[src/rtl/sobel_grad_post.sv]
// Sobel output stage: clips or thresholds the gradient magnitude, quantises the gradient
// direction, and derives a frame-adaptive threshold from the previous frame's mean magnitude.
module sobel_grad_post #(
    parameter int MW       = 16,
    parameter int DW       = 8,
    parameter int AW       = 20,
    parameter int SW       = 32,
    parameter int CW       = 24,
    parameter int GAIN     = 6,
    parameter int THR_MIN  = 16,
    parameter int THR_INIT = 128
) (
    input  logic          clk,
    input  logic          rst_n,
    input  logic          din_vsync,
    input  logic          din_hsync,
    input  logic [MW-1:0] din_mag,
    input  logic [AW-1:0] din_angle,
    input  logic [1:0]    mode,
    input  logic [DW-1:0] thr_manual,
    output logic          dout_vsync,
    output logic          dout_hsync,
    output logic [DW-1:0] dout,
    output logic [1:0]    dout_dir,
    output logic [DW-1:0] frame_thr,
    output logic          stat_busy
);
    localparam int               CNT_W     = $clog2(SW);
    localparam logic [CNT_W-1:0] LAST_STEP = CNT_W'(SW - 1);
    localparam logic [DW-1:0]    PIX_MAX   = {DW{1'b1}};
    localparam logic [DW-1:0]    THR_FLOOR = DW'(THR_MIN);
    localparam logic [DW-1:0]    THR_RST   = DW'(THR_INIT);

    typedef enum logic [1:0] {S_IDLE, S_DIV, S_SCALE} state_t;
    state_t state, state_nx;

    logic             vs_q, hs_q;
    logic             frame_start, frame_end, snap;
    logic [DW-1:0]    magc, magc_q;
    logic [1:0]       dir, dir_q;
    logic [1:0]       mode_q;
    logic [DW-1:0]    thr_man_q, thr_act, thr_adapt, thr_sel, pix;
    logic [SW-1:0]    sum;
    logic [SW:0]      sum_ext;
    logic [CW-1:0]    cnt;
    logic [SW-1:0]    rem, quo, den;
    logic [SW:0]      rem_sh, rem_sub;
    logic             rem_ge;
    logic [CNT_W-1:0] step_cnt;
    logic [SW+3:0]    scaled;
    logic [SW+1:0]    t_quarter;
    logic [DW-1:0]    t_clip, thr_new;
    logic             unused_bits;

    assign frame_start = din_vsync & ~vs_q;
    assign frame_end   = ~din_vsync & vs_q;
    assign snap        = frame_end && (cnt != '0);

    assign magc = (din_mag > {{(MW-DW){1'b0}}, PIX_MAX}) ? PIX_MAX : din_mag[DW-1:0];
    // Adding 22.5 deg carries into the folded octant bits only when bit AW-4 is set.
    assign dir  = din_angle[AW-2:AW-3] + {1'b0, din_angle[AW-4]};

    assign unused_bits = ^{din_angle[AW-1], din_angle[AW-5:0], scaled[1:0]};

    // NOTE: every register sits in an async-reset always_ff with non-blocking assignments
    // so all stages sample the same pre-edge values.
    always_ff @(posedge clk or negedge rst_n) begin
        if (!rst_n) begin
            vs_q      <= 1'b0;
            hs_q      <= 1'b0;
            magc_q    <= '0;
            dir_q     <= '0;
            mode_q    <= '0;
            thr_man_q <= THR_RST;
            thr_act   <= THR_RST;
        end else begin
            vs_q   <= din_vsync;
            hs_q   <= din_hsync;
            magc_q <= magc;
            dir_q  <= dir;
            if (frame_start) begin
                mode_q    <= mode;
                thr_man_q <= thr_manual;
                thr_act   <= thr_adapt;
            end
        end
    end

    assign thr_sel   = (mode_q == 2'd2) ? thr_act : thr_man_q;
    assign frame_thr = thr_sel;

    // NOTE: pix gets a default before the case so no path can infer a latch.
    always_comb begin
        pix = magc_q;
        case (mode_q)
            2'd0:       pix = magc_q;
            2'd1, 2'd2: pix = (magc_q >= thr_sel) ? PIX_MAX : '0;
            default:    pix = (magc_q >= thr_man_q) ? magc_q : '0;
        endcase
    end

    always_ff @(posedge clk or negedge rst_n) begin
        if (!rst_n) begin
            dout_vsync <= 1'b0;
            dout_hsync <= 1'b0;
            dout       <= '0;
            dout_dir   <= '0;
        end else begin
            dout_vsync <= vs_q;
            dout_hsync <= hs_q;
            dout       <= hs_q ? pix : '0;
            dout_dir   <= hs_q ? dir_q : '0;
        end
    end

    assign sum_ext = {1'b0, sum} + {{(SW+1-DW){1'b0}}, magc};

    always_ff @(posedge clk or negedge rst_n) begin
        if (!rst_n) begin
            sum <= '0;
            cnt <= '0;
        end else if (frame_end) begin
            sum <= '0;
            cnt <= '0;
        end else if (din_vsync && din_hsync) begin
            sum <= sum_ext[SW] ? {SW{1'b1}} : sum_ext[SW-1:0];
            cnt <= (&cnt) ? cnt : cnt + CW'(1);
        end
    end

    // Restoring division: the dividend shifts out of quo while quotient bits shift in.
    assign rem_sh  = {rem, quo[SW-1]};
    assign rem_sub = rem_sh - {1'b0, den};
    assign rem_ge  = ~rem_sub[SW];

    assign scaled    = {4'b0000, quo} * (SW+4)'(GAIN);
    assign t_quarter = scaled[SW+3:2];
    assign t_clip    = (t_quarter > {{(SW+2-DW){1'b0}}, PIX_MAX}) ? PIX_MAX : t_quarter[DW-1:0];
    assign thr_new   = (t_clip < THR_FLOOR) ? THR_FLOOR : t_clip;

    always_ff @(posedge clk or negedge rst_n) begin
        if (!rst_n) state <= S_IDLE;
        else        state <= state_nx;
    end

    always_comb begin
        state_nx = state;
        case (state)
            S_IDLE:  if (snap) state_nx = S_DIV;
            S_DIV:   if (!snap && step_cnt == LAST_STEP) state_nx = S_SCALE;
            S_SCALE: state_nx = snap ? S_DIV : S_IDLE;
            default: state_nx = S_IDLE;
        endcase
    end

    always_ff @(posedge clk or negedge rst_n) begin
        if (!rst_n) begin
            rem       <= '0;
            quo       <= '0;
            den       <= '0;
            step_cnt  <= '0;
            thr_adapt <= THR_RST;
        end else if (snap) begin
            rem      <= '0;
            quo      <= sum;
            den      <= {{(SW-CW){1'b0}}, cnt};
            step_cnt <= '0;
        end else if (state == S_DIV) begin
            rem      <= rem_ge ? rem_sub[SW-1:0] : rem_sh[SW-1:0];
            quo      <= {quo[SW-2:0], rem_ge};
            step_cnt <= step_cnt + CNT_W'(1);
        end else if (state == S_SCALE) begin
            thr_adapt <= thr_new;
        end
    end

    assign stat_busy = (state != S_IDLE);

endmodule
[config.mk]
export PLATFORM = ihp-sg13g2
export DESIGN_NAME = sobel_grad_post
export DESIGN_NICKNAME = d
export VERILOG_FILES = /design/src/rtl/sobel_grad_post.sv
export SDC_FILE = /design/constraint.sdc
export NUM_CORES = 1
export LEC_CHECK = 0
export BUFFER_PORTS_ARGS = -buffer_cell sg13g2_buf_2
export CAP_MARGIN = 30
export CORE_ASPECT_RATIO = 1.1
export CORE_MARGIN = 20
export CORE_UTILIZATION = 40
export CTS_BUF_LIST = sg13g2_buf_8 sg13g2_buf_16
export DETAILED_ROUTE_END_ITERATION = 8
export GPL_TIMING_DRIVEN = 1
export HOLD_SLACK_MARGIN = 0.06
export PLACE_DENSITY_LB_ADDON = 0.25
export SYNTH_ARGS = -nofsm -noshare
export SYNTH_HDL_FRONTEND = slang
export SYNTH_SLANG_ARGS = --single-unit
[constraint.sdc]
create_clock -name clk -period 2.56 [get_ports clk]
set_clock_uncertainty 0.1 [all_clocks]
set_input_delay 0.256 -clock clk [delete_from_list [all_inputs] [get_ports clk]]
set_output_delay 0.256 -clock clk [all_outputs]
set_load 0.1 [all_outputs]
==> results.py, run 1 <==
metrics = {
    "status": {
        "status": "finished clean",
    },
    "setup_path": {
        "cp_common_cell": "nand4_1",
        "crit_path_end_kind": "flop",
        "cpMaxStageDelayCell": "nand4_1",
        "worst_setup_path_start_kind": "flop",
        "crit_path_max_incr_delay_ns": 0.24,
        "cp_data_arrival_time_ns": 2.48,
        "cp_cell_sequence": "nor4_2 -> nand4_1 -> buf_2 -> o21ai_1 -> buf_2 -> and2_2 -> nand4_1 -> or4_1 -> nor4_2 -> nand4_1 -> a221oi_1 -> and4_1 -> buf_8 -> a21o_1",
        "criticalPathCategory": "reg -> reg",
        "cp_max_fo": 8,
        "required_ns": 2.65,
    },
    "detailed_routing": {
        "post_drt_wl_per_cell_um": 25.8,
        "vias": 12400,
        "drtIter0Drc": 767,
        "drtPass1Iterations": 4,
        "drc": 0,
        "final_antenna_net_count": 0,
        "vias_per_cell": 6.51,
        "wirelength_um": 48900,
    },
    "sta": {
        "rsz0062_at_grt": "no",
        "whs_ns": 0.101,
        "worst_pin_slew_ns": 0.408,
        "drv_slew": 0,
        "drv_fanout": 0,
        "setup_viol": 0,
        "period_needed_ns": 2.39,
        "slew-limit-headroom_pct": 83.7,
        "fin_crit_sh_pct": 93.5,
        "fmax_mhz": 418,
        "finalHoldViolations": 0,
    },
    "power": {
        "pwr-share-seq_pct": 43.5,
        "netSwitchingFraction_pct": 32.0,
        "p_sw_mw": 4.16,
        "worst_ir_drop_vdd_mv": 12.4,
        "p_leak_nw": 2290,
        "clkPwrFrac_pct": 20.8,
        "cellPowerDensity_nw_per_um2": 483,
        "internal_power_mw": 8.84,
        "p_comb_share_pct": 35.7,
    },
    "synthesis": {
        "synth_compound_area_share_pct": 17.6,
        "yosys_register_bits": 201,
        "synth_xor_xnor_area_share_pct": 4.78,
        "synthCells": 1845,
        "postSynthAreaPerCell_sq_um": 13.7,
        "yosysWarnings": 1,
        "synthFlopType": "dfrbpq_1",
        "synthDistinctLibCells": 34,
        "syn_area_sq_um": 25200,
        "synth_comb_area_leader": "simple AND/OR/NAND/NOR gates",
        "synthMuxAreaShare_pct": 3.24,
        "yosysSeqAreaShare_pct": 39.0,
        "yosys.area_share.simple_pct": 25.7,
        "syn_nets": 1895,
    },
    "place": {
        "gp_congestion": 0.487,
        "placed_cells": 1842,
        "hpwl_um": 38900,
        "portBuffers": 53,
    },
    "global_routing": {
        "grt_max_degree": 9,
        "antenna_found_initial": 0,
        "grt_pass1_wl_um": 77200,
        "globalRouteOverflowTotal": 0,
        "grt_use_total_pct": 7.35,
        "grt_pass1_vias": 12100,
    },
    "floorplanning": {
        "die_w_um": 279,
        "fp-row-count": 68,
        "coreArea_sq_um": 61400,
        "tap_cells": 0,
        "die-area_sq_um": 84800,
        "die_h_um": 303,
        "initial_core_util_pct": 41.0,
        "ios": 71,
    },
    "clock_network": {
        "cts_tree": "built",
        "cts.clk_slew.worst_paths_ns": 0.03,
        "clock_sinks": 201,
        "clk_path_buf_depth": 3,
        "cts_max_level": 2,
        "cts-root-buf": "buf_8",
        "cts_buffers": 31,
        "insertion_delay_ns": 0.30,
    },
    "finish": {
        "area_growth_pct": 6.71,
        "instances_no_fill": 1896,
        "n_fill_cell": 3789,
        "n_antenna_cell": 0,
        "nets": 1944,
        "layout-drive-gt1-share_pct": 5.96,
    },
    "min_path": {
        "hold_path_class": "in -> reg",
    },
    "flow_run": {
        "maxCapViolCount": 0,
    },
}
[power groups by stage]
stage	Clock [mW]	Sequential (mW)	Combinational, mW
after global placement	0	5.67	4.51
after floorplan	0	5.40	4.00
after detailed placement	0	5.69	4.58
after global routing	2.84	5.73	5.18
after CTS	2.74	5.65	4.62
final	2.70	5.65	4.64
[metal layers]
metal / part of all wire, % / wire, um / GRT usage [%] / vias to the layer above
Metal5: 0 / 0 / 0 / -
Metal4: 3.0 / 1460 / 0.0349 / 0
Metal3: 41 / 19900 / 11.0 / 275
Metal2: 56 / 27600 / 19.1 / 5604
Metal1: - / - / - / 6472
[Yosys cell counts, types with 12 or more instances]
cell type  number  area, sq um
dfrbpq_1      201         9850
nand3_1        74          671
nor2b_1        48          435
nand4_1        18          196
o21ai_1       196         1780
buf_1         195         1420
inv_1          86          468
nor4_1         21          229
nand2b_1       56          508
nor3_1         69          626
and2_1         56          508
nand2_1       131          951
xor2_1         34          494
xnor2_1        49          711
a21oi_1       159         1440
nor2_1        171         1240
or3_1          12          152
a22oi_1        29          315
a21o_1         32          406
or2_1          22          200
mux2_1         45          816
and3_1         24          305
a221oi_1       31          450
buf_2          39          354
[kinds of logic (layout without fill, tap and decap cells)]
logic type / after synthesis / count (layout)
flip-flops: 201 / 201
AO/OA/AOI/OAI: 450 / 450
AND/OR/NAND/NOR: 734 / 734
buffers and inverters: 332 / 383
multiplexers: 45 / 45
XOR/XNOR: 83 / 83
[repair_timing]
item                                    4_1_cts  5_1_grt
hold buffers                                 17        0
gates cloned                                  0        0
pin swaps                                     2        6
setup buffers                                 1        1
gates resized for setup                       1        4
hold endpoints to repair                     15        0
endpoints found under the setup margin        8        8
[through the flow]
step	setup TNS (ns)	utilization [%]	area, sq um	setup slack [ns]	power [mW]
after floorplan	0	-	25200	0.450	9.40
after global placement	-0.000868	40.9	25100	-0.000868	10.2
after detailed placement	-0.457	40.9	25100	-0.0802	10.3
after CTS	0	43.7	26900	0.00624	13.0
after global routing	0	43.8	26900	0.0134	13.8
final	0	43.8	26900	0.166	13.0
[sequential cells by signal, summed over array words and instances, names as in the netlist, 2 cells and up]
name       cells
den           24
mode_q         2
dout           8
thr_act        8
thr_adapt      8
cnt           24
quo           32
dout_dir       2
dir_q          2
thr_man_q      8
magc_q         8
state          2
rem           32
step_cnt       5
sum           32
[cell type report]
type	instances	area, sq um	area share (%)
multi-input combinational	1312	13000	48.2
sequential	201	9850	36.6
timing repair buffer	262	2190	8.13
clock buffer	34	1430	5.33
inverter	86	468	1.74
clock inverter	1	5.44	0.0202
[critical path, delay by kind of cell (launching register included)]
kind            cells  cell delay, ns
compound gates      3            0.36
buf+inv             3            0.36
flops               1            0.18
simple gates        8            1.27
[cells in the final DEF, fill, tap and decap left out, types with 22 or more instances in the layout]
cell,n
a21o_1,32
a21oi_1,159
a221oi_1,31
a22oi_1,29
and2_1,55
and3_1,24
buf_1,180
buf_16,29
buf_2,64
dfrbpq_1,201
inv_1,87
mux2_1,45
nand2_1,131
nand2b_1,56
nand3_1,74
nor2_1,171
nor2b_1,48
nor3_1,69
o21ai_1,196
or2_1,22
xnor2_1,49
xor2_1,34
[path summary, 6_finish.rpt]
check                            from            to  slack, ns  depth (start not counted)
max in group asynchronous       rst_n  thr_man_q[5]       1.47                          4
min reg2reg                  dir_q[0]   dout_dir[0]       0.16                          1
min in group asynchronous       rst_n       cnt[17]       0.31                          2
min                        din_mag[1]     magc_q[1]       0.10                          2
max                            cnt[5]  thr_adapt[7]       0.17                         14
max reg2reg                    cnt[5]  thr_adapt[7]       0.17                         14
Power figures use the tool's default switching activity.
==> inputs of run 2 (changes only) <==
--- a/config.mk
+++ b/config.mk
@@ -9,7 +9,7 @@
 export CAP_MARGIN = 30
 export CORE_ASPECT_RATIO = 1.1
 export CORE_MARGIN = 20
-export CORE_UTILIZATION = 40
+export CORE_UTILIZATION = 38
 export CTS_BUF_LIST = sg13g2_buf_8 sg13g2_buf_16
 export DETAILED_ROUTE_END_ITERATION = 8
 export GPL_TIMING_DRIVEN = 1
==> run 2 against run 1 <==
Compared with the run above: die area up 4.5%; count of clock-buffer cells in the layout is the same; non-clock buffer count shrank 3; worst setup slack lost 0.037 ns; combinational power about the same; sequential share of layout area barely moved; maximum frequency decreased by 1.5%; critical path depth is 1 lower; clock power barely moved; cell count down 0.16%; via count increased by 0.30%; sequential power hardly changed.
==> results.py, run 2 (synthesis gave the netlist of run 1 again) <==
metrics = {
    "sta": {
        "period_needed_ns": 2.43,
        "slew-limit-headroom_pct": 81.6,
        "worst_pin_slew_ns": 0.460,
        "whs_ns": 0.106,
        "setup_viol": 0,
        "tns_ns": 0,
        "drv_fanout": 0,
        "fin_crit_sh_pct": 95.0,
        "rsz0062_at_grt": "yes",
        "fmax_mhz": 411,
        "finalHoldViolations": 0,
        "drv_slew": 0,
    },
    "setup_path": {
        "crit_path_max_incr_delay_ns": 0.29,
        "rr_startpoint": "cnt[15]",
        "cp_data_arrival_time_ns": 2.51,
        "path_buf_inv": 2,
        "cp_common_cell": "nand4_1",
        "r2r_setup_slack_ns": 0.13,
        "r2r-end": "thr_adapt[7]",
        "crit_path_end_kind": "flop",
        "reg2reg_depth": 13,
        "crit_family": "simple AND/OR/NAND/NOR gates",
        "worst_setup_path_start_kind": "flop",
        "crit_end": "thr_adapt[7]",
        "cp.depth": 13,
        "criticalPathCategory": "reg -> reg",
        "cp_cell_sequence": "nor4_2 -> nand4_1 -> buf_2 -> o21ai_1 -> buf_1 -> and2_2 -> nand4_1 -> or4_1 -> nor4_2 -> nand4_1 -> a221oi_1 -> and4_2 -> a21o_1",
        "required_ns": 2.64,
        "cp_max_fo": 8,
        "startpoint": "cnt[15]",
        "cpMaxStageDelayCell": "and4_2",
    },
    "power": {
        "internal_power_mw": 8.86,
        "pwr-share-seq_pct": 43.4,
        "p_comb_share_pct": 35.7,
        "worst_ir_drop_vdd_mv": 9.79,
        "p_sw_mw": 4.19,
        "cellPowerDensity_nw_per_um2": 485,
        "p_leak_nw": 2500,
        "netSwitchingFraction_pct": 32.1,
        "clkPwrFrac_pct": 20.9,
    },
    "finish": {
        "nets": 1941,
        "final_cell_mix": "201 x dfrbpq_1, 196 x o21ai_1, 171 x nor2_1, 170 x buf_1, 159 x a21oi_1",
        "n_antenna_cell": 0,
        "final_common_cell": "dfrbpq_1",
        "area_growth_pct": 6.68,
        "layout-drive-gt1-share_pct": 6.34,
        "reg_top3": "quo: 32 flops, rem: 32 flops, sum: 32 flops",
    },
    "detailed_routing": {
        "final_antenna_net_count": 0,
        "wirelength_um": 50600,
        "vias": 12400,
        "drtIter0Drc": 697,
        "drtPass1Iterations": 5,
        "drc": 0,
        "vias_per_cell": 6.54,
        "wl_metal2_um": 28600,
        "wl_metal4_um": 1570,
        "metal3_length_um": 20400,
        "post_drt_wl_per_cell_um": 26.7,
    },
    "global_routing": {
        "antenna_found_initial": 0,
        "grt_use_total_pct": 7.32,
        "globalRouteOverflowTotal": 0,
        "grt_max_degree": 9,
        "grt_pass1_vias": 12200,
        "grt_pass1_wl_um": 79200,
    },
    "clock_network": {
        "cts_tree": "built",
        "cts_buffers": 31,
        "cts.clk_slew.worst_paths_ns": 0.03,
        "cts-root-buf": "buf_8",
        "cts_max_level": 2,
        "clock_sinks": 201,
        "insertion_delay_ns": 0.31,
        "clk_path_buf_depth": 3,
    },
    "flow_run": {
        "maxCapViolCount": 0,
    },
    "floorplanning": {
        "ios": 71,
        "die_h_um": 310,
        "coreArea_sq_um": 64900,
        "initial_core_util_pct": 38.9,
        "die-area_sq_um": 88600,
        "die_w_um": 286,
        "fp-row-count": 70,
        "tap_cells": 0,
    },
    "min_path": {
        "hold_path_class": "in -> reg",
    },
    "place": {
        "portBuffers": 53,
        "gp_congestion": 0.481,
        "hpwl_um": 39900,
    },
    "status": {
        "status": "finished clean",
    },
}
run 2: cell count changes in the layout (fill, tap and decap cells not counted), sizes merged:
cell	previous run	this run
dlygate4sd3	17	18
buf	279	275
run 2: per-stage QoR:
stage	std cells	power, mW	cell area (sq um)	utilization, %	worst slack, ns
final	1893	13.1	26900	41.5	0.128
after global routing	1893	13.8	26900	41.5	-0.0741
after CTS	1891	13.1	26900	41.4	0.00108
after detailed placement	1837	10.3	25100	38.7	-0.147
after global placement	1837	10.2	25100	38.7	-0.110
after floorplan	1845	9.40	25200	-	0.450
run 2: per-layer routing:
| metal | share of wire, % | global-route usage, % |
|---|---|---|
| Metal2 | 57 | 19.4 |
| Metal3 | 40 | 10.8 |
| Metal5 | 0 | 0 |
| Metal4 | 3.1 | 0 |
run 2: worst min path at each step:
| stage | slack, ns | endpoint | depth (start not counted) | startpoint |
|---|---|---|---|---|
| 3_3_place_gp | 0.15 | dout_dir[0] | 1 | dir_q[0] |
| 5_1_grt | 0.08 | magc_q[4] | 2 | din_mag[4] |
| 6_report | 0.11 | magc_q[1] | 2 | din_mag[1] |
| 2_1_floorplan | 0.09 | dout_vsync | 0 | vs_q |
| 4_1_cts | 0.08 | magc_q[4] | 2 | din_mag[4] |
| 3_5_place_dp | 0.15 | dout_dir[0] | 1 | dir_q[0] |
run 2: power by group through the flow:
stage / combinational, mW / sequential, mW / clock, mW
floorplan: 4.00 / 5.40 / 0
global placement: 4.54 / 5.69 / 0
detailed placement: 4.59 / 5.70 / 0
CTS: 4.64 / 5.67 / 2.75
global route: 5.21 / 5.74 / 2.87
finish: 4.67 / 5.66 / 2.72
run 2: area by class of cell:
class | instances | area [sq um]
timing repair buffer | 259 | 2180
multi-input combinational | 1312 | 13000
clock buffer | 34 | 1430
clock inverter | 1 | 5.44
fill | 4076 | 38000
inverter | 86 | 468
sequential | 201 | 9850
run 2: what timing repair did:
action	4_1_cts	5_1_grt
pin swaps	2	6
setup buffers	1	2
resized for setup	2	4
endpoints found under the hold margin	16	0
hold buffers	18	0
endpoints found under the setup margin	8	13
run 2: worst reg2reg max path, stage by stage, from the launching register on:
cell and delay (ns):
dfrbpq_1 0.22, nor4_2 0.19, nand4_1 0.14, buf_2 0.12, o21ai_1 0.15, buf_1 0.11, and2_2 0.12, nand4_1 0.11
or4_1 0.22, nor4_2 0.13, nand4_1 0.16, a221oi_1 0.12, and4_2 0.29, a21o_1 0.14
